Note: the PDK is modified. The flow below ran on ASAP7 with modified .lib files, in which the cells' delays, pin capacitances and power were randomly rescaled. The results are therefore not those of the original ASAP7. The other PDK files (.lef, .gds, wire RC) are unchanged.

$ cat src/rtl/param_fifo_pkg.sv
// Shared constants and helpers for the parametrised FIFO and its storage array.
package param_fifo_pkg;

    localparam int DEFAULT_DATA_WIDTH = 6;
    localparam int DEFAULT_ADDR_WIDTH = 3;
    localparam int DEFAULT_TH_WIDTH   = 4;
    localparam int DEFAULT_DEPTH      = 2 ** DEFAULT_ADDR_WIDTH;

    // Number of words addressable by a pointer of the given width.
    function automatic int fifo_depth(input int addr_width);
        return 2 ** addr_width;
    endfunction

endpackage

$ cat src/rtl/fifo_mem_dp.sv
// Simple dual-port register array: one write port and one registered read port.
// No reset: contents are meaningless until written, and the FIFO control logic
// never reads a location it has not written since the last reset.
module fifo_mem_dp
    import param_fifo_pkg::*;
#(
    parameter int DATA_WIDTH = DEFAULT_DATA_WIDTH,
    parameter int ADDR_WIDTH = DEFAULT_ADDR_WIDTH
) (
    input  logic                  i_clk,
    input  logic                  i_wr_en,
    input  logic [ADDR_WIDTH-1:0] i_wr_addr,
    input  logic [DATA_WIDTH-1:0] i_wr_data,
    input  logic                  i_rd_en,
    input  logic [ADDR_WIDTH-1:0] i_rd_addr,
    output logic [DATA_WIDTH-1:0] o_rd_data
);

    localparam int DEPTH = fifo_depth(ADDR_WIDTH);

    logic [DATA_WIDTH-1:0] r_mem [0:DEPTH-1];
    logic [DATA_WIDTH-1:0] r_rd_data;

    // Write the incoming word and capture the addressed word on a read; a read of
    // the slot being written in the same cycle returns the old contents.
    always_ff @(posedge i_clk) begin
        if (i_wr_en) begin
            r_mem[i_wr_addr] <= i_wr_data;
        end
        if (i_rd_en) begin
            r_rd_data <= r_mem[i_rd_addr];
        end
    end

    assign o_rd_data = r_rd_data;

endmodule

$ cat src/rtl/param_fifo.sv
// Parametrised synchronous FIFO with occupancy, programmable almost-full and
// almost-empty thresholds, a read-valid strobe and sticky overflow/underflow errors.
module param_fifo
    import param_fifo_pkg::*;
#(
    parameter int DATA_WIDTH = DEFAULT_DATA_WIDTH,
    parameter int ADDR_WIDTH = DEFAULT_ADDR_WIDTH,
    parameter int TH_WIDTH   = DEFAULT_TH_WIDTH
) (
    input  logic                  i_clk,
    input  logic                  i_reset,
    input  logic                  i_init,
    input  logic                  i_wr_enable,
    input  logic                  i_rd_enable,
    input  logic [DATA_WIDTH-1:0] i_data_in,
    input  logic [TH_WIDTH-1:0]   i_umbral_full,
    input  logic [TH_WIDTH-1:0]   i_umbral_empty,
    input  logic                  i_clr_error,
    output logic [DATA_WIDTH-1:0] o_data_out,
    output logic                  o_valid_out,
    output logic                  o_full_fifo,
    output logic                  o_empty_fifo,
    output logic                  o_almost_full_fifo,
    output logic                  o_almost_empty_fifo,
    output logic [ADDR_WIDTH:0]   o_occupancy,
    output logic                  o_overflow_err,
    output logic                  o_underflow_err
);

    localparam int DEPTH = fifo_depth(ADDR_WIDTH);
    // Threshold sums are formed wide enough that a threshold above DEPTH saturates
    // the comparison instead of wrapping.
    localparam int SW = ADDR_WIDTH + TH_WIDTH + 1;
    localparam logic [ADDR_WIDTH:0] DEPTH_C = (ADDR_WIDTH + 1)'(DEPTH);
    localparam logic [SW-1:0]       DEPTH_S = SW'(DEPTH);

    logic [ADDR_WIDTH-1:0] r_wr_ptr;
    logic [ADDR_WIDTH-1:0] r_rd_ptr;
    logic [ADDR_WIDTH:0]   r_cnt;
    logic                  r_valid;
    logic                  r_overflow;
    logic                  r_underflow;

    logic                  w_run;
    logic                  w_full;
    logic                  w_empty;
    logic                  w_rd_acc;
    logic                  w_wr_acc;
    logic [DATA_WIDTH-1:0] w_mem_q;
    logic [SW-1:0]         w_af_sum;

    assign w_run    = i_reset & i_init;
    assign w_full   = (r_cnt == DEPTH_C);
    assign w_empty  = (r_cnt == '0);
    // A read on a full FIFO frees a slot, so a simultaneous write is still taken.
    assign w_rd_acc = i_rd_enable & ~w_empty;
    assign w_wr_acc = i_wr_enable & (~w_full | w_rd_acc);
    assign w_af_sum = SW'(r_cnt) + SW'(i_umbral_full);

    fifo_mem_dp #(
        .DATA_WIDTH (DATA_WIDTH),
        .ADDR_WIDTH (ADDR_WIDTH)
    ) u_mem (
        .i_clk     (i_clk),
        .i_wr_en   (w_wr_acc & w_run),
        .i_wr_addr (r_wr_ptr),
        .i_wr_data (i_data_in),
        .i_rd_en   (w_rd_acc & w_run),
        .i_rd_addr (r_rd_ptr),
        .o_rd_data (w_mem_q)
    );

    // Advance pointers on accepted transfers and track occupancy; reset or init
    // discards everything in the same edge.
    always_ff @(posedge i_clk) begin
        if (!i_reset || !i_init) begin
            r_wr_ptr <= '0;
            r_rd_ptr <= '0;
            r_cnt    <= '0;
            r_valid  <= 1'b0;
        end else begin
            if (w_wr_acc) begin
                r_wr_ptr <= r_wr_ptr + 1'b1;
            end
            if (w_rd_acc) begin
                r_rd_ptr <= r_rd_ptr + 1'b1;
            end
            case ({w_wr_acc, w_rd_acc})
                2'b10:   r_cnt <= r_cnt + 1'b1;
                2'b01:   r_cnt <= r_cnt - 1'b1;
                default: r_cnt <= r_cnt;
            endcase
            r_valid <= w_rd_acc;
        end
    end

    // Sticky error capture; a new error event takes priority over a clear.
    always_ff @(posedge i_clk) begin
        if (!i_reset || !i_init) begin
            r_overflow  <= 1'b0;
            r_underflow <= 1'b0;
        end else begin
            if (i_wr_enable && !w_wr_acc) begin
                r_overflow <= 1'b1;
            end else if (i_clr_error) begin
                r_overflow <= 1'b0;
            end
            if (i_rd_enable && !w_rd_acc) begin
                r_underflow <= 1'b1;
            end else if (i_clr_error) begin
                r_underflow <= 1'b0;
            end
        end
    end

    // Status flags follow count and thresholds immediately, forced idle during reset/init.
    always_comb begin
        o_full_fifo         = 1'b0;
        o_empty_fifo        = 1'b1;
        o_almost_full_fifo  = 1'b0;
        o_almost_empty_fifo = 1'b0;
        o_occupancy         = '0;
        if (w_run) begin
            o_full_fifo         = w_full;
            o_empty_fifo        = w_empty;
            o_almost_full_fifo  = (w_af_sum >= DEPTH_S) && (r_cnt < DEPTH_C);
            o_almost_empty_fifo = !w_empty && (SW'(r_cnt) <= SW'(i_umbral_empty));
            o_occupancy         = r_cnt;
        end
    end

    // The read port holds its last word, so data is only presented alongside valid.
    assign o_data_out      = r_valid ? w_mem_q : '0;
    assign o_valid_out     = r_valid;
    assign o_overflow_err  = r_overflow;
    assign o_underflow_err = r_underflow;

endmodule

$ cat config.mk
export PLATFORM = asap7
export DESIGN_NAME = param_fifo
export DESIGN_NICKNAME = d
export VERILOG_FILES = /design/src/rtl/param_fifo_pkg.sv /design/src/rtl/fifo_mem_dp.sv /design/src/rtl/param_fifo.sv
export SDC_FILE = /design/constraint.sdc
export NUM_CORES = 1
export LEC_CHECK = 0
export BUFFER_PORTS_ARGS = -buffer_cell BUFx2_ASAP7_75t_R
export CAP_MARGIN = 20
export CORE_UTILIZATION = 42
export CORNER = TC
export CTS_CLUSTER_SIZE = 16
export DETAILED_ROUTE_END_ITERATION = 16
export SETUP_SLACK_MARGIN = 5.0
export SYNTH_ARGS = -nofsm -noshare
export SYNTH_HDL_FRONTEND = slang
export SYNTH_SLANG_ARGS = --single-unit
export TC_NLDM_LIB_FILES = /design/modified/asap7sc7p5t_AO_RVT_TT_nldm_211120.lib /design/modified/asap7sc7p5t_INVBUF_RVT_TT_nldm_220122.lib /design/modified/asap7sc7p5t_OA_RVT_TT_nldm_211120.lib /design/modified/asap7sc7p5t_SIMPLE_RVT_TT_nldm_211120.lib /design/modified/asap7sc7p5t_SEQ_RVT_TT_nldm_220123.lib
$ cat constraint.sdc
# times in ps, capacitances in fF
create_clock -name i_clk -period 325 [get_ports i_clk]
set_input_delay 48.75 -clock i_clk [delete_from_list [all_inputs] [get_ports i_clk]]
set_output_delay 48.75 -clock i_clk [all_outputs]
set_load 3 [all_outputs]
$ cat asap7_excerpts/config.mk
# Excerpt of asap7/config.mk
# A value set with ?= is a default, which the design's own settings replace.
export DONT_USE_CELLS          = *x1p*_ASAP7* *xp*_ASAP7*
export DONT_USE_CELLS          += SDF* ICG*
export MIN_ROUTING_LAYER       ?= M2
export MIN_CLK_ROUTING_LAYER   ?= M4
export MAX_ROUTING_LAYER       ?= M7
$ cat asap7_excerpts/tech.lef
# Excerpt of asap7/lef/asap7_tech_1x_201209.lef
LAYER M2
  TYPE ROUTING ;
  DIRECTION HORIZONTAL ;
  WIDTH 0.018 ;
  PITCH 0.045 0.036 ;
END M2
LAYER M3
  TYPE ROUTING ;
  DIRECTION VERTICAL ;
  PITCH 0.036 ;
  WIDTH 0.018 ;
END M3
LAYER M4
  TYPE ROUTING ;
  DIRECTION HORIZONTAL ;
  PITCH 0.048 ;
  WIDTH 0.024 ;
END M4
LAYER M5
  TYPE ROUTING ;
  DIRECTION VERTICAL ;
  PITCH 0.048 ;
  WIDTH 0.024 ;
END M5
LAYER M6
  TYPE ROUTING ;
  DIRECTION HORIZONTAL ;
  PITCH 0.064 ;
  WIDTH 0.032 ;
END M6
LAYER M7
  TYPE ROUTING ;
  DIRECTION VERTICAL ;
  PITCH 0.064 ;
  WIDTH 0.032 ;
  TYPE ROUTING ;
  DIRECTION VERTICAL ;
END M7
# Excerpt of asap7/lef/asap7sc7p5t_28_R_1x_220121a.lef
SITE asap7sc7p5t
  CLASS CORE ;
  SIZE 0.054 BY 0.270 ;
END asap7sc7p5t
$ cat asap7_excerpts/setRC.tcl
# Excerpt of asap7/setRC.tcl
# kohm/um and fF/um, for estimates until the routed wires are extracted.
set_layer_rc -layer M2 -resistance 4.62311E-02 -capacitance 1.84542E-01
set_layer_rc -layer M3 -resistance 3.63251E-02 -capacitance 1.53955E-01
set_layer_rc -layer M4 -resistance 2.03083E-02 -capacitance 1.89434E-01
set_layer_rc -layer M5 -resistance 1.93005E-02 -capacitance 1.71593E-01
set_layer_rc -layer M6 -resistance 1.18619E-02 -capacitance 1.76146E-01
set_layer_rc -layer M7 -resistance 1.25311E-02 -capacitance 1.47030E-01
set_wire_rc -signal -resistance 3.23151E-02 -capacitance 1.73323E-01
set_wire_rc -clock -resistance 5.13971E-02 -capacitance 1.44549E-01
$ cat asap7_excerpts/modified/cells.lib
/* Modified .lib (not the original ASAP7 values) */
/* Excerpt of the modified library that the flow read. Cells: for some kinds of gate, the type with
   the most total area after synthesis of the first run. Some cells of the worst setup path after
   synthesis of the first run are included. Some of that path's arcs have their delay table, with
   only the index points near the path's slews and loads. Where several tables fit an arc's edges,
   the slowest sets its delay; tables that set no delay on this path are left out. The other tables
   are samples, cut to their first index points. Units and nominal conditions, the same in each
   file, are given once. Other cells, attributes and tables are omitted. */
/* /design/modified/asap7sc7p5t_AO_RVT_TT_nldm_211120.lib (modified) */
library (asap7sc7p5t_AO_RVT_TT_nldm_211120) {
  delay_model : table_lookup;
  capacitive_load_unit (1,ff);
  leakage_power_unit : "1pW";
  time_unit : "1ps";
  voltage_unit : "1V";
  nom_voltage : 0.7;
  lu_table_template (delay_template_7x7_x1) {
    variable_1 : input_net_transition;
    variable_2 : total_output_net_capacitance;
  }
  power_lut_template (power_template_7x7_x1) {
    variable_1 : input_transition_time;
    variable_2 : total_output_net_capacitance;
  }
  cell (AO21x1_ASAP7_75t_R) {
    area : 0.08748;
    leakage_power () {
      value : 126.186;
    }
    pin (Y) {
      direction : output;
      function : "(A1 * A2) + (B)";
      internal_power () {
        related_pin : "B";
        when : "(!A1 * !A2)";
        rise_power (power_template_7x7_x1) {
          index_1 ("5, 10");
          index_2 ("0.72, 1.44");
          values ( \
            "0.156662, 0.162945", \
            "0.150214, 0.156142" \
          );
        }
      }
    }
    pin (A1) {
      direction : input;
      capacitance : 0.656109;
      rise_capacitance : 0.656109;
      fall_capacitance : 0.646025;
    }
    pin (A2) {
      direction : input;
      capacitance : 0.672624;
      rise_capacitance : 0.672624;
      fall_capacitance : 0.67214;
    }
    pin (B) {
      direction : input;
      capacitance : 0.67347;
      rise_capacitance : 0.666122;
      fall_capacitance : 0.67347;
    }
  }
  cell (AO221x1_ASAP7_75t_R) {
    area : 0.1458;
    pin (Y) {
      direction : output;
      function : "(A1 * A2) + (B1 * B2) + (C)";
      timing () {
        related_pin : "B2";
        timing_sense : positive_unate;
        timing_type : combinational;
        when : "(A1 * !A2 * B1 * !C)";
        cell_fall (delay_template_7x7_x1) {
          index_1 ("20, 40");
          index_2 ("0.72, 1.44");
          values ( \
            "29.3689, 32.7181", \
            "34.8295, 38.1898" \
          );
        }
      }
    }
    pin (A1) {
      direction : input;
      capacitance : 0.556854;
      rise_capacitance : 0.548607;
      fall_capacitance : 0.556854;
    }
    pin (A2) {
      direction : input;
      capacitance : 0.516375;
      rise_capacitance : 0.513763;
      fall_capacitance : 0.516375;
    }
    pin (B1) {
      direction : input;
      capacitance : 0.611046;
      rise_capacitance : 0.610821;
      fall_capacitance : 0.611046;
    }
    pin (B2) {
      direction : input;
      capacitance : 0.572246;
      rise_capacitance : 0.572246;
      fall_capacitance : 0.565698;
    }
    pin (C) {
      direction : input;
      capacitance : 0.568356;
      rise_capacitance : 0.560797;
      fall_capacitance : 0.568356;
    }
  }
}
/* /design/modified/asap7sc7p5t_INVBUF_RVT_TT_nldm_220122.lib (modified) */
library (asap7sc7p5t_INVBUF_RVT_TT_nldm_211120) {
  lu_table_template (delay_template_7x7_x1) {
    variable_1 : input_net_transition;
    variable_2 : total_output_net_capacitance;
  }
  cell (BUFx2_ASAP7_75t_R) {
    area : 0.0729;
    leakage_power () {
      value : 126.876;
    }
    pin (Y) {
      direction : output;
      function : "A";
    }
    pin (A) {
      direction : input;
      capacitance : 0.587707;
      rise_capacitance : 0.587707;
      fall_capacitance : 0.587653;
    }
  }
  cell (BUFx3_ASAP7_75t_R) {
    area : 0.08748;
    pin (Y) {
      direction : output;
      function : "A";
      timing () {
        related_pin : "A";
        timing_sense : positive_unate;
        timing_type : combinational;
        cell_fall (delay_template_7x7_x1) {
          index_1 ("10, 20");
          index_2 ("5.76, 11.52");
          values ( \
            "29.1883, 37.1954", \
            "33.5674, 41.3713" \
          );
        }
      }
    }
    pin (A) {
      direction : input;
      capacitance : 0.692549;
      rise_capacitance : 0.692549;
      fall_capacitance : 0.692523;
    }
  }
  cell (INVx1_ASAP7_75t_R) {
    area : 0.04374;
    leakage_power () {
      value : 48.0893;
    }
    pin (Y) {
      direction : output;
      function : "!A";
      timing () {
        related_pin : "A";
        timing_sense : negative_unate;
        timing_type : combinational;
        cell_rise (delay_template_7x7_x1) {
          index_1 ("5, 10, 20");
          index_2 ("0.72, 1.44, 2.88");
          values ( \
            "7.87415, 11.219, 17.7561", \
            "9.91727, 13.2421, 19.7367", \
            "13.2162, 17.4062, 24.1276" \
          );
        }
      }
    }
    pin (A) {
      direction : input;
      capacitance : 0.60133;
      rise_capacitance : 0.60133;
      fall_capacitance : 0.601058;
    }
  }
}
/* /design/modified/asap7sc7p5t_OA_RVT_TT_nldm_211120.lib (modified) */
library (asap7sc7p5t_OA_RVT_TT_nldm_211120) {
  lu_table_template (delay_template_7x7_x1) {
    variable_1 : input_net_transition;
    variable_2 : total_output_net_capacitance;
  }
  power_lut_template (power_template_7x7_x1) {
    variable_1 : input_transition_time;
    variable_2 : total_output_net_capacitance;
  }
  cell (OA211x2_ASAP7_75t_R) {
    area : 0.11664;
    leakage_power () {
      value : 76.0541;
    }
    pin (Y) {
      direction : output;
      function : "(A1 * B * C) + (A2 * B * C)";
      internal_power () {
        related_pin : "C";
        when : "(!A1 * A2 * B)";
        rise_power (power_template_7x7_x1) {
          index_1 ("5, 10, 20");
          index_2 ("1.44, 2.88");
          values ( \
            "0.200696, 0.207288", \
            "0.198594, 0.205335", \
            "0.197097, 0.203321" \
          );
        }
      }
    }
    pin (A1) {
      direction : input;
      capacitance : 0.551544;
      rise_capacitance : 0.545929;
      fall_capacitance : 0.551544;
    }
    pin (A2) {
      direction : input;
      capacitance : 0.584106;
      rise_capacitance : 0.583816;
      fall_capacitance : 0.584106;
    }
    pin (B) {
      direction : input;
      capacitance : 0.445008;
      rise_capacitance : 0.445008;
      fall_capacitance : 0.43793;
    }
    pin (C) {
      direction : input;
      capacitance : 0.457033;
      rise_capacitance : 0.457033;
      fall_capacitance : 0.447317;
    }
  }
  cell (OAI21x1_ASAP7_75t_R) {
    area : 0.11664;
    pin (Y) {
      direction : output;
      function : "(!A1 * !A2) + (!B)";
      timing () {
        related_pin : "B";
        timing_sense : negative_unate;
        timing_type : combinational;
        when : "(!A1 * A2)";
        cell_rise (delay_template_7x7_x1) {
          index_1 ("5, 10, 20, 40");
          index_2 ("0.72, 1.44");
          values ( \
            "8.70786, 10.9248", \
            "11.2517, 13.6535", \
            "14.8894, 18.1692", \
            "19.8064, 24.4791" \
          );
        }
      }
    }
    pin (A1) {
      direction : input;
      capacitance : 1.25701;
      rise_capacitance : 1.25701;
      fall_capacitance : 1.23967;
    }
    pin (A2) {
      direction : input;
      capacitance : 1.07632;
      rise_capacitance : 1.07632;
      fall_capacitance : 1.07624;
    }
    pin (B) {
      direction : input;
      capacitance : 1.41328;
      rise_capacitance : 1.41086;
      fall_capacitance : 1.41328;
    }
  }
}
/* /design/modified/asap7sc7p5t_SIMPLE_RVT_TT_nldm_211120.lib (modified) */
library (asap7sc7p5t_SIMPLE_RVT_TT_nldm_211120) {
  lu_table_template (delay_template_7x7_x1) {
    variable_1 : input_net_transition;
    variable_2 : total_output_net_capacitance;
  }
  cell (AND3x1_ASAP7_75t_R) {
    area : 0.08748;
    leakage_power () {
      value : 52.3952;
    }
    pin (Y) {
      direction : output;
      function : "(A * B * C)";
      timing () {
        related_pin : "A";
        timing_sense : positive_unate;
        timing_type : combinational;
        cell_rise (delay_template_7x7_x1) {
          index_1 ("5, 10, 20");
          index_2 ("0.72, 1.44, 2.88");
          values ( \
            "25.8458, 30.309, 37.942", \
            "27.3748, 31.8939, 39.4391", \
            "30.7568, 35.1459, 42.7656" \
          );
        }
      }
    }
    pin (A) {
      direction : input;
      capacitance : 0.589755;
      rise_capacitance : 0.589102;
      fall_capacitance : 0.589755;
    }
    pin (B) {
      direction : input;
      capacitance : 0.553015;
      rise_capacitance : 0.553015;
      fall_capacitance : 0.541101;
    }
    pin (C) {
      direction : input;
      capacitance : 0.55229;
      rise_capacitance : 0.55229;
      fall_capacitance : 0.539277;
    }
  }
  cell (FAx1_ASAP7_75t_R) {
    area : 0.20412;
    leakage_power () {
      value : 224.92;
    }
    pin (CON) {
      direction : output;
      function : "(!A * !B) + (!A * !CI) + (!B * !CI)";
      timing () {
        related_pin : "CI";
        timing_sense : negative_unate;
        timing_type : combinational;
        when : "(!A * B)";
        cell_rise (delay_template_7x7_x1) {
          index_1 ("10, 20, 40");
          index_2 ("2.88, 5.76");
          values ( \
            "35.0696, 56.5351", \
            "37.9738, 59.4014", \
            "44.1839, 65.4762" \
          );
        }
      }
    }
    pin (SN) {
      direction : output;
      function : "(A * B * !CI) + (A * !B * CI) + (!A * B * CI) + (!A * !B * !CI)";
    }
    pin (A) {
      direction : input;
      capacitance : 1.99139;
      rise_capacitance : 1.98739;
      fall_capacitance : 1.99139;
    }
    pin (B) {
      direction : input;
      capacitance : 2.17641;
      rise_capacitance : 2.17549;
      fall_capacitance : 2.17641;
    }
    pin (CI) {
      direction : input;
      capacitance : 1.62896;
      rise_capacitance : 1.62661;
      fall_capacitance : 1.62896;
    }
  }
  cell (NAND2x1_ASAP7_75t_R) {
    area : 0.08748;
    leakage_power () {
      value : 95.7973;
    }
    pin (Y) {
      direction : output;
      function : "(!A) + (!B)";
    }
    pin (A) {
      direction : input;
      capacitance : 1.109;
      rise_capacitance : 1.109;
      fall_capacitance : 1.06845;
    }
    pin (B) {
      direction : input;
      capacitance : 1.10917;
      rise_capacitance : 1.1075;
      fall_capacitance : 1.10917;
    }
  }
  cell (NAND3x2_ASAP7_75t_R) {
    area : 0.2916;
    pin (Y) {
      direction : output;
      function : "(!A) + (!B) + (!C)";
      timing () {
        related_pin : "B";
        timing_sense : negative_unate;
        timing_type : combinational;
        cell_fall (delay_template_7x7_x1) {
          index_1 ("40, 80");
          index_2 ("1.44, 2.88");
          values ( \
            "17.771, 21.4356", \
            "21.5206, 26.5083" \
          );
        }
      }
    }
    pin (A) {
      direction : input;
      capacitance : 2.9611;
      rise_capacitance : 2.95192;
      fall_capacitance : 2.9611;
    }
    pin (B) {
      direction : input;
      capacitance : 2.89449;
      rise_capacitance : 2.89449;
      fall_capacitance : 2.78047;
    }
    pin (C) {
      direction : input;
      capacitance : 2.67083;
      rise_capacitance : 2.67083;
      fall_capacitance : 2.53985;
    }
  }
  cell (NOR2x1_ASAP7_75t_R) {
    area : 0.08748;
    leakage_power () {
      value : 64.009;
    }
    pin (Y) {
      direction : output;
      function : "(!A * !B)";
      timing () {
        related_pin : "B";
        timing_sense : negative_unate;
        timing_type : combinational;
        cell_fall (delay_template_7x7_x1) {
          index_1 ("40, 80, 160");
          index_2 ("1.44, 2.88, 5.76");
          values ( \
            "24.0765, 32.2313, 44.7644", \
            "31.9314, 43.1784, 59.9042", \
            "42.8672, 58.1688, 81.2913" \
          );
        }
      }
    }
    pin (A) {
      direction : input;
      capacitance : 1.08147;
      rise_capacitance : 1.04084;
      fall_capacitance : 1.08147;
    }
    pin (B) {
      direction : input;
      capacitance : 1.09855;
      rise_capacitance : 1.09855;
      fall_capacitance : 1.09589;
    }
  }
  cell (OR3x1_ASAP7_75t_R) {
    area : 0.08748;
    leakage_power () {
      value : 76.0656;
    }
    pin (Y) {
      direction : output;
      function : "(A) + (B) + (C)";
      timing () {
        related_pin : "A";
        timing_sense : positive_unate;
        timing_type : combinational;
        cell_rise (delay_template_7x7_x1) {
          index_1 ("5, 10");
          index_2 ("0.72, 1.44");
          values ( \
            "13.7038, 16.8559", \
            "15.4298, 18.5759" \
          );
        }
      }
    }
    pin (A) {
      direction : input;
      capacitance : 0.473207;
      rise_capacitance : 0.473207;
      fall_capacitance : 0.47153;
    }
    pin (B) {
      direction : input;
      capacitance : 0.44245;
      rise_capacitance : 0.433394;
      fall_capacitance : 0.44245;
    }
    pin (C) {
      direction : input;
      capacitance : 0.442678;
      rise_capacitance : 0.432778;
      fall_capacitance : 0.442678;
    }
  }
  cell (XNOR2x2_ASAP7_75t_R) {
    area : 0.16038;
    leakage_power () {
      value : 217.614;
    }
    pin (Y) {
      direction : output;
      function : "(A * B) + (!A * !B)";
      timing () {
        related_pin : "A";
        timing_sense : positive_unate;
        timing_type : combinational;
        when : "B";
        cell_rise (delay_template_7x7_x1) {
          index_1 ("5, 10");
          index_2 ("1.44, 2.88, 5.76");
          values ( \
            "35.3037, 41.2617, 51.4935", \
            "37.1651, 43.1223, 53.3561" \
          );
        }
      }
    }
    pin (A) {
      direction : input;
      capacitance : 1.11855;
      rise_capacitance : 1.11365;
      fall_capacitance : 1.11855;
    }
    pin (B) {
      direction : input;
      capacitance : 1.0814;
      rise_capacitance : 1.0814;
      fall_capacitance : 0.961135;
    }
  }
}
/* /design/modified/asap7sc7p5t_SEQ_RVT_TT_nldm_220123.lib (modified) */
library (asap7sc7p5t_SEQ_RVT_TT_nldm_220123) {
  lu_table_template (delay_template_7x7) {
    variable_1 : input_net_transition;
    variable_2 : total_output_net_capacitance;
  }
  power_lut_template (passive_power_template_7x1) {
    variable_1 : input_transition_time;
  }
  cell (DFFHQNx1_ASAP7_75t_R) {
    area : 0.2916;
    leakage_power () {
      value : 137.842;
    }
    pin (QN) {
      direction : output;
      function : "IQN";
      timing () {
        related_pin : "CLK";
        timing_sense : non_unate;
        timing_type : rising_edge;
        cell_rise (delay_template_7x7) {
          index_1 ("5, 10");
          index_2 ("2.88, 5.76, 11.52");
          values ( \
            "65.0674, 79.5727, 105.335", \
            "66.9563, 81.4596, 107.222" \
          );
        }
      }
    }
    pin (CLK) {
      direction : input;
      capacitance : 0.536452;
      rise_capacitance : 0.536148;
      fall_capacitance : 0.536452;
      internal_power () {
        when : "(!D * !QN)";
        fall_power (passive_power_template_7x1) {
          index_1 ("5, 10, 20");
          values ( \
            "0.694343, 0.69019, 0.683052" \
          );
        }
      }
    }
    pin (D) {
      direction : input;
      capacitance : 0.631469;
      rise_capacitance : 0.631469;
      fall_capacitance : 0.627948;
    }
    ff (IQN,IQNN) {
      clocked_on : "CLK";
      next_state : "!D";
    }
  }
}
(results with the modified .lib)
# Cells and area after synthesis of the first run, for the excerpt's cell types

Cells by type:

| cell type        | number | area of all instances (µm²) |
|---|---|---|
| DFFHQNx1         | 67     | 19.537 |
| OA211x2          | 34     | 3.966 |
| AO21x1           | 45     | 3.937 |
| NAND2x1          | 34     | 2.974 |
| AND3x1           | 33     | 2.887 |
| INVx1            | 42     | 1.837 |
| NOR2x1           | 17     | 1.487 |
| OR3x1            | 15     | 1.312 |
| BUFx2            | 16     | 1.166 |
| XNOR2x2          | 4      | 0.642 |
| BUFx3            | 4      | 0.350 |
| NAND3x2          | 1      | 0.292 |
| OAI21x1          | 2      | 0.233 |
| FAx1             | 1      | 0.204 |
| AO221x1          | 1      | 0.146 |
| other types (19) | 79     | 10.060 |
| total            | 395    | 51.030 |

# Slew, load and delay along the worst setup path after synthesis of the first run

No wires, ideal clock.

Path type: reg2reg
Clock arrival at the launching flip-flop: 0.0 ps

Arc by arc:

| cell type | arc       | transitions  | input slew (ps) | fanout | load capacitance (fF) | arc delay (ps) |
|---|---|---|---|---|---|---|
| DFFHQNx1  | CLK -> QN | rise -> rise | 0.0             | 7      | 5.98                  | 78.7 |
| NAND3x2   | B -> Y    | rise -> fall | 68.2            | 2      | 1.87                  | 21.8 |
| BUFx6f    | A -> Y    | fall -> fall | 23.7            | 10     | 5.46                  | 29.2 |
| OA211x2   | A2 -> Y   | fall -> fall | 13.5            | 1      | 0.69                  | 47.1 |
| BUFx3     | A -> Y    | fall -> fall | 19.3            | 6      | 6.52                  | 34.3 |
| FAx1      | CI -> CON | fall -> rise | 23.0            | 3      | 2.91                  | 39.1 |
| NOR2x1    | B -> Y    | rise -> fall | 69.0            | 2      | 1.89                  | 33.0 |
| AO221x1   | B2 -> Y   | fall -> fall | 35.3            | 1      | 1.41                  | 36.8 |
| OAI21x1   | B -> Y    | fall -> rise | 16.1            | 1      | 0.63                  | 13.1 |

Data arrival time: 333.2 ps
Data required time: 303.2 ps
Path slack: -30.0 ps

(results with the modified .lib)
==> results.py, run 1 <==
metrics = {
    "route": {
        "wl_um": 1010,
        "vias": 3697,
        "viasPerCell": 6.76,
        "dr.pass1.iters": 5,
        "drtIter0Drc": 126,
        "wire_per_inst_um": 1.84,
        "route.detailed.drc": 0,
        "ant_nets": 0,
    },
    "logic_synthesis": {
        "avgSynthCellArea_um2": 0.129,
        "ys_types": 34,
        "synth_cells": 395,
        "synth_fa_ha_area_share_pct": 0.400,
        "synth-async-reset-ratio_pct": 0,
        "synth_comb_area_leader": "compound AO/OA/AOI/OAI gates",
        "synth-main-ff-cell": "DFFHQNx1",
        "yosysSeqAreaShare_pct": 38.3,
        "ys_seq_elements": 67,
        "synth_fp_nets": 416,
        "synth_compound_area_share_pct": 28.7,
        "synth-xor-area-share_pct": 1.26,
        "synth_top_cell_by_area": "DFFHQNx1",
        "synth_area_um2": 51.0,
        "synthTopCellsByArea": "DFFHQNx1 38%, OA211x2 7.8%, AO21x1 7.7%, NAND2x1 5.8%, AND3x1 5.7%",
        "netlist.area_leader.share_pct": 38.3,
        "synth_warnings": 1,
        "synthSimpleGateAreaFrac_pct": 21.5,
    },
    "power_and_ir_drop": {
        "p_per_area_nw_per_um2": 11400,
        "leakage_nw": 49.6,
        "ir_worst_vdd_mv": 6.00,
        "fin_total_pwr_mw": 0.690,
    },
    "final_layout": {
        "syn2layout_area_growth_pct": 18.3,
        "diodes": 0,
        "utilization_pct": 51.0,
        "drive_gt1_share_pct": 40.3,
        "fillCellCount": 620,
        "finalNetCount": 484,
        "fin_area_um2": 60.4,
    },
    "timing": {
        "slew_headroom_pct": 54.6,
        "finalWorstSetupSlack_ps": -84.9,
        "setup_viol": 6,
        "hold_viol_final": 0,
        "period_share_pct": 126,
        "final.min_clock_period_ps": 410,
        "fmax_mhz": 2440,
        "skew_ps": 4.44,
        "slew_violations": 0,
        "max_slew.worst_pin.slew_ps": 145,
        "rsz0062_at_grt": "yes",
    },
    "floorplanning": {
        "die_w_um": 13.0,
        "core_um2": 118,
        "die_h_um": 13.0,
        "ios": 37,
        "row_count": 40,
        "start_util_pct": 43.1,
        "fp.dieArea_um2": 170,
    },
    "placement": {
        "dpl.hpwl_um": 711,
        "dpl-instance-area_um2": 56.0,
        "numPortBuffers": 36,
        "gp_congestion": 0.537,
    },
    "clock_network": {
        "cts_buffers": 9,
        "cts-root-buf": "BUFx4",
        "htreeDepth": 3,
        "clk_latency_ps": 78,
        "cts.sinks": 67,
        "clkTransAtPathRegs_ps": 28,
        "cts_hold_buf": 0,
        "cts_tree": "done",
        "ctsLongestPathBuffers": 2,
    },
    "setup_path": {
        "arrival_ps": 361,
        "required_ps": 276,
        "crit_type": "flip-flop to primary output",
        "worstSetupStartpointType": "flip-flop",
        "cp_max_fo": 4,
        "worstSetupEndpointType": "primary output",
    },
    "flow_run": {
        "drv_cap": 0,
    },
    "global_routing": {
        "grt_pass1_wl_um": 1580,
        "grt_pass1_vias": 3418,
        "grt_start_max_net_pins": 30,
        "grt-ovfl-total": 0,
        "track_usage_pct": 7.41,
    },
    "run_status": {
        "violations": "negative setup slack",
        "status": "finished, violations left",
    },
    "worst_hold_path": {
        "hp-class": "input port to flip-flop",
    },
}
-- registers in the layout (all words and copies together) (netlist names) --
register / count
u_mem.r_mem: 48
u_mem.o_rd_data: 6
r_cnt: 4
r_rd_ptr: 3
r_wr_ptr: 3
o_overflow_err: 1
o_underflow_err: 1
o_valid_out: 1
-- path summary, 6_finish.rpt --
check	from	to	slack, ps	cells after the start
worst max-delay path	r_cnt[1]$_SDFFE_PP0P_	o_almost_empty_fifo	-85	5
worst min-delay path	i_data_in[4]	u_mem.r_mem[2][4]$_DFFE_PP_	7	2
worst max register to register	r_cnt[2]$_SDFFE_PP0P_	r_rd_ptr[2]$_SDFFE_PP0P_	-4	8
worst min register to register	u_mem.r_mem[3][5]$_DFFE_PP_	u_mem.r_mem[3][5]$_DFFE_PP_	69	2
-- per-layer routing --
layer	routed length, um	GRT usage [%]	vias to the layer above
M4	74	2.15	35
M2	426	18.0	2012
M7	0	0	-
M3	476	13.8	161
M5	27	2.42	0
M1	-	-	1489
M6	0	0	0
-- layout make-up --
class                      count  area, um^2  share of cell area, %
clock inverter                 2       0.160                  0.266
timing repair buffer          86        8.18                   13.6
inverter                      43        2.00                   3.31
sequential                    67        19.6                   32.4
multi-input combinational    256        26.8                   44.4
clock buffer                  13        1.30                   2.15
tap                           80        2.33                   3.86
-- timing repair --
action | 4_1_cts | 5_1_grt
setup buffers | 9 | 9
resized for setup | 21 | 17
cloned | 0 | 2
setup endpoints to repair | 19 | 45
pin swaps | 9 | 7
-- power breakdown --
group          internal [mW]  switching, mW
Clock                  0.102         0.0933
Combinational         0.0823         0.0491
Sequential             0.343         0.0201
-- worst max-delay path: stages (launching register included) --
cell      delay (ps)
DFFHQNx2          76
OA211x2           63
OR3x1             32
OA211x2           48
OA21x2            38
BUFx3             26
-- logic make-up after synthesis --
kind of cell	after synthesis
AOI/OAI and AO/OA	130
and+or+nand+nor	121
buffers and inverters	72
DFF	67
xor gates and xnor gates	4
adders and majority gates	1
-- cells in the final DEF (no fill, tap or decap), types with 8 or more instances in the layout --
cell type / Yosys / final
AND2x2: 13 / 11
BUFx3: 4 / 36
BUFx6f: 5 / 19
AND3x1: 33 / 33
OR3x1: 15 / 15
NAND2x1: 34 / 30
BUFx4: 0 / 9
DFFHQNx1: 67 / 64
BUFx2: 16 / 33
AOI21x1: 24 / 24
OA211x2: 34 / 34
AO21x1: 45 / 45
NOR2x1: 17 / 17
INVx1: 42 / 39
AO21x2: 8 / 8
-- metrics by stage --
| stage | setup TNS, ps | hold WS (ps) | cells | setup slack (ps) |
|---|---|---|---|---|
| final | -258 | 6.55 | 547 | -84.9 |
| after global routing | -390 | 1.37 | 547 | -97.9 |
| after CTS | -240 | 4.18 | 537 | -90.1 |
| after detailed placement | -25.6 | 69.6 | 513 | -22.7 |
| after global placement | -21.5 | 69.5 | 513 | -21.0 |
| after floorplan | -25.8 | 55.1 | 395 | -25.8 |
-- synthesized netlist by cell type, types with 2 or more instances --
cell,count
OA211x2,34
OAI21x1,2
AO31x2,6
OA21x2,4
BUFx12f,3
NAND2x1,34
AND2x2,13
XNOR2x2,4
BUFx6f,5
NOR2x1,17
BUFx3,4
OR3x1,15
BUFx2,16
OR4x1,2
AOI211x1,2
AO21x1,45
AND4x1,2
AOI21x1,24
INVx1,42
AO21x2,8
DFFHQNx1,67
OR2x2,2
AND3x1,33
Note: power is estimated with default switching activity, not from simulation.
==> run 2: changes to the inputs <==
--- a/config.mk
+++ b/config.mk
@@ -11,7 +11,9 @@
 export CORNER = TC
 export CTS_CLUSTER_SIZE = 16
 export DETAILED_ROUTE_END_ITERATION = 16
+export HOLD_SLACK_MARGIN = 10.0
 export SETUP_SLACK_MARGIN = 5.0
+export SKIP_CTS_REPAIR_TIMING = 1
 export SYNTH_ARGS = -nofsm -noshare
 export SYNTH_HDL_FRONTEND = slang
 export SYNTH_SLANG_ARGS = --single-unit
(results with the modified .lib)
==> results.py, run 2 (synthesis gave the netlist of run 1 again) <==
metrics = {
    "global_routing": {
        "track_usage_pct": 7.27,
        "grt_pass1_wl_um": 1550,
        "grt-ovfl-total": 0,
        "grt_start_max_net_pins": 30,
        "grt_pass1_vias": 3330,
    },
    "floorplanning": {
        "ios": 37,
        "die_h_um": 13.0,
        "core_um2": 118,
        "start_util_pct": 43.1,
        "fp.dieArea_um2": 170,
        "row_count": 40,
        "die_w_um": 13.0,
    },
    "run_status": {
        "status": "finished, violations left",
        "violations": "negative setup slack",
    },
    "placement": {
        "gp_congestion": 0.537,
        "dpl.hpwl_um": 711,
        "numPortBuffers": 36,
        "dp_slack_ps": -22.7,
        "dpl-instance-area_um2": 56.0,
        "dp.cells": 513,
    },
    "timing": {
        "max_slew.worst_pin.slew_ps": 161,
        "period_share_pct": 129,
        "slew_violations": 0,
        "setup_viol": 59,
        "hold_viol_final": 0,
        "final.min_clock_period_ps": 420,
        "finalWorstSetupSlack_ps": -95.2,
        "rsz0062_at_grt": "yes",
        "skew_ps": 4.46,
        "whs_ps": 16.4,
        "fmax_mhz": 2380,
        "setup_tns_ps": -2197,
        "slew_headroom_pct": 49.7,
    },
    "final_layout": {
        "layout.area.seq_um2": 19.6,
        "drive_gt1_share_pct": 44.3,
        "syn2layout_area_growth_pct": 22.8,
        "final_cell_mix": "64 x DFFHQNx1, 45 x AO21x1, 39 x BUFx2",
        "final_common_cell": "DFFHQNx1",
        "largest_reg_flops": 48,
        "fillCellCount": 623,
        "finalNetCount": 498,
        "largest_register": "u_mem.r_mem",
        "fin_area_um2": 62.7,
        "instances_no_fill": 561,
        "multi_input_area_um2": 27.4,
        "diodes": 0,
    },
    "setup_path": {
        "worstSetupStartpointType": "flip-flop",
        "critical_path.most_common_cell": "OA211x2",
        "max_stage_delay_ps": 89,
        "required_ps": 276,
        "crit_type": "flip-flop to primary output",
        "cp_max_fo": 7,
        "worstSetupEndpointType": "primary output",
        "arrival_ps": 371,
        "path_cells": "OA211x2 > OR3x1 > OA211x2 > OA21x2 > BUFx3",
        "cpMaxStageDelayCell": "DFFHQNx2",
    },
    "route": {
        "dr.pass1.iters": 4,
        "viasPerCell": 6.63,
        "vias": 3721,
        "route.detailed.drc": 0,
        "wl_um": 1020,
        "wire_per_inst_um": 1.82,
        "ant_nets": 0,
        "drtIter0Drc": 98,
    },
    "flow_run": {
        "drv_cap": 0,
    },
    "clock_network": {
        "htreeDepth": 3,
        "clk_latency_ps": 77,
        "cts.sinks": 67,
        "cts_tree": "done",
        "cts-root-buf": "BUFx4",
        "ctsLongestPathBuffers": 2,
        "clkTransAtPathRegs_ps": 28,
        "cts_buffers": 9,
    },
    "power_and_ir_drop": {
        "p_per_area_nw_per_um2": 11200,
        "ir_worst_vdd_mv": 6.06,
        "leakage_nw": 53.0,
    },
    "worst_hold_path": {
        "hp-class": "input port to flip-flop",
    },
}
-- run 2: changes by cell type in the layout (fill, tap and decap cells not counted), moves of 2 or more --
cell     change
NOR2x1       -6
AND2x4       +2
NAND2x1      -2
INVx2        +2
NOR2x2       +6
NAND2x2      +2
INVx1        -3
BUFx6f       +6
AND2x2       -2
BUFx2        +6
-- run 2: cell type report --
cell class                      instances  area share (%)
Clock inverter                          2           0.256
Clock buffer                           13            2.07
Multi-Input combinational cell        256            43.7
Sequential cell                        67            31.2
Inverter                               43            3.28
Tap cell                               80            3.72
Timing Repair Buffer                  100            15.7
-- run 2: metrics by stage --
| stage | util [%] | power (mW) |
|---|---|---|
| final | 52.9 | 0.705 |
| after global routing | 52.9 | 0.721 |
| after CTS | 48.6 | 0.685 |
| after detailed placement | 47.3 | 0.500 |
| after global placement | 47.3 | 0.499 |
| after floorplan | - | 0.479 |
-- run 2: power by group --
group | switching, mW | internal, mW | total (mW)
sequential | 0.0238 | 0.343 | 0.367
combinational | 0.0507 | 0.0917 | 0.142
clock | 0.0933 | 0.102 | 0.195
total | 0.168 | 0.537 | 0.705
-- run 2: worst max-delay path, delay by kind of cell (launching register included) --
family | cells | cell delay (ps)
and+or+nand+nor | 1 | 32
AOI/OAI and AO/OA | 3 | 145
DFF | 1 | 89
buffers and inverters | 1 | 26
-- run 2: routing by layer --
metal / wire length [um] / part of all wire (%) / GRT usage (%) / vias to the layer above
M1: - / - / - / 1517
M2: 434 / 42 / 17.8 / 2018
M3: 491 / 48 / 13.4 / 152
M4: 69 / 6.7 / 2.15 / 34
M5: 28 / 2.7 / 2.40 / 0
M6: 0 / 0 / 0 / 0
M7: 0 / 0 / 0 / -
-- run 2: final timing paths --
check	startpoint	to	slack [ps]	cells after the start
setup / recovery	r_cnt[2]$_SDFFE_PP0P_	o_almost_empty_fifo	-95	5
hold / removal	i_clr_error	o_underflow_err$_SDFFE_PP0P_	16	4
hold reg to reg	u_mem.r_mem[7][0]$_DFFE_PP_	u_mem.r_mem[7][0]$_DFFE_PP_	69	2
setup reg to reg	r_cnt[1]$_SDFFE_PP0P_	u_mem.r_mem[2][3]$_DFFE_PP_	-45	11
==> run 3: changes to the inputs <==
--- a/config.mk
+++ b/config.mk
@@ -13,7 +13,6 @@
 export DETAILED_ROUTE_END_ITERATION = 16
 export HOLD_SLACK_MARGIN = 10.0
 export SETUP_SLACK_MARGIN = 5.0
-export SKIP_CTS_REPAIR_TIMING = 1
 export SYNTH_ARGS = -nofsm -noshare
 export SYNTH_HDL_FRONTEND = slang
 export SYNTH_SLANG_ARGS = --single-unit
(results with the modified .lib)
==> results.py, run 3 (synthesis gave the netlist of run 1 again) <==
metrics = {
    "route": {
        "dr.pass1.iters": 5,
        "route.detailed.drc": 0,
        "drtIter0Drc": 115,
        "wl_um": 1010,
        "vias": 3724,
        "viasPerCell": 6.72,
        "wire_per_inst_um": 1.82,
        "ant_nets": 0,
    },
    "floorplanning": {
        "row_count": 40,
        "core_um2": 118,
        "die_h_um": 13.0,
        "fp.dieArea_um2": 170,
        "start_util_pct": 43.1,
        "die_w_um": 13.0,
        "ios": 37,
    },
    "placement": {
        "dpl-instance-area_um2": 56.0,
        "numPortBuffers": 36,
        "dp.cells": 513,
        "gp_congestion": 0.537,
        "dpl.hpwl_um": 711,
    },
    "power_and_ir_drop": {
        "p_per_area_nw_per_um2": 11400,
        "leakage_nw": 50.0,
        "ir_worst_vdd_mv": 6.01,
    },
    "setup_path": {
        "required_ps": 276,
        "max_stage_delay_ps": 76,
        "crit_type": "flip-flop to primary output",
        "worstSetupStartpointType": "flip-flop",
        "crit_family": "compound AO/OA/AOI/OAI gates",
        "worstSetupEndpointType": "primary output",
        "cp_max_fo": 4,
        "cpMaxStageDelayCell": "DFFHQNx2",
        "arrival_ps": 361,
        "critical_path.most_common_cell": "OA211x2",
        "crit_buf_inv": 1,
        "path_cells": "OA211x2 > OR3x1 > OA211x2 > OA21x2 > BUFx3",
    },
    "timing": {
        "skew_ps": 4.33,
        "finalWorstSetupSlack_ps": -84.9,
        "whs_ps": 15.6,
        "fmax_mhz": 2440,
        "setup_tns_ps": -258,
        "final.min_clock_period_ps": 410,
        "setup_viol": 6,
        "slew_headroom_pct": 54.6,
        "slew_violations": 0,
        "max_slew.worst_pin.slew_ps": 145,
        "hold_viol_final": 0,
        "period_share_pct": 126,
        "rsz0062_at_grt": "yes",
    },
    "global_routing": {
        "grt_pass1_vias": 3439,
        "track_usage_pct": 7.41,
        "grt_start_max_net_pins": 30,
        "grt_pass1_wl_um": 1590,
        "grt-ovfl-total": 0,
    },
    "clock_network": {
        "clkTransAtPathRegs_ps": 28,
        "htreeDepth": 3,
        "ctsLongestPathBuffers": 2,
        "cts_tree": "done",
        "cts.sinks": 67,
        "clk_latency_ps": 77,
        "cts-root-buf": "BUFx4",
        "cts_buffers": 9,
    },
    "final_layout": {
        "largest_reg_flops": 48,
        "fillCellCount": 623,
        "instances_no_fill": 554,
        "final_cell_mix": "64 x DFFHQNx1, 45 x AO21x1, 40 x BUFx2",
        "finalNetCount": 491,
        "syn2layout_area_growth_pct": 19.3,
        "drive_gt1_share_pct": 41.1,
        "largest_register": "u_mem.r_mem",
        "diodes": 0,
        "final_common_cell": "DFFHQNx1",
        "fin_area_um2": 60.9,
    },
    "run_status": {
        "violations": "negative setup slack",
        "status": "finished, violations left",
    },
    "worst_hold_path": {
        "hp-class": "input port to flip-flop",
    },
    "flow_run": {
        "drv_cap": 0,
    },
}
==> run 3: area by class of cell <==
class | count | area, um^2 | area share [%]
clock buffers | 13 | 1.30 | 2.13
clock inverters | 2 | 0.160 | 0.263
inverters | 43 | 2.00 | 3.28
multi-input cells | 256 | 26.8 | 44.0
flip-flops and latches | 67 | 19.6 | 32.2
well taps | 80 | 2.33 | 3.83
repair buffers | 93 | 8.69 | 14.3
==> run 3: repair_timing <==
item                                    in CTS  in global routing
endpoints found under the setup margin      19                 45
setup buffers                                9                  9
gates cloned                                 0                  2
hold endpoints to repair                    24                  1
resized for setup                           21                 17
hold buffers                                 6                  1
pin swaps                                    9                  7
==> run 3: worst min-delay path, delay by kind of cell <==
kind | cells | cell delay (ps)
buffers and inverters | 2 | 26
AOI/OAI and AO/OA | 1 | 16
and+or+nand+nor | 1 | 21
==> run 3: metrics by stage <==
stage          setup WS, ps  util, %  power [mW]
3_5_place_dp          -22.7     47.3       0.500
3_3_place_gp          -21.0     47.3       0.499
2_1_floorplan         -25.8        -       0.479
5_1_grt               -97.9     51.4       0.708
4_1_cts               -90.1     50.1       0.692
6_report              -84.9     51.4       0.692
==> run 3: power by group <==
part           switching (mW)  total, mW  internal (mW)
clock network          0.0935      0.195          0.102
registers              0.0201      0.363          0.343
logic                  0.0495      0.133         0.0838
total                   0.163      0.692          0.529
==> run 3: worst paths after layout <==
check	startpoint	endpoint	slack, ps	cells after the start
worst min-delay path	i_clr_error	o_underflow_err$_SDFFE_PP0P_	16	4
worst min register to register	u_mem.r_mem[3][5]$_DFFE_PP_	u_mem.r_mem[3][5]$_DFFE_PP_	69	2
worst max-delay path	r_cnt[1]$_SDFFE_PP0P_	o_almost_empty_fifo	-85	5
worst max register to register	r_cnt[2]$_SDFFE_PP0P_	r_rd_ptr[2]$_SDFFE_PP0P_	-4	8
==> run 3: per-layer routing <==
| layer | vias to the layer above | routed length [um] | GRT usage, % |
|---|---|---|---|
| M1 | 1503 | - | - |
| M2 | 2023 | 430 | 18.0 |
| M3 | 163 | 479 | 13.9 |
| M4 | 35 | 69 | 2.08 |
| M5 | 0 | 27 | 2.42 |
| M6 | 0 | 0 | 0 |
| M7 | - | 0 | 0 |
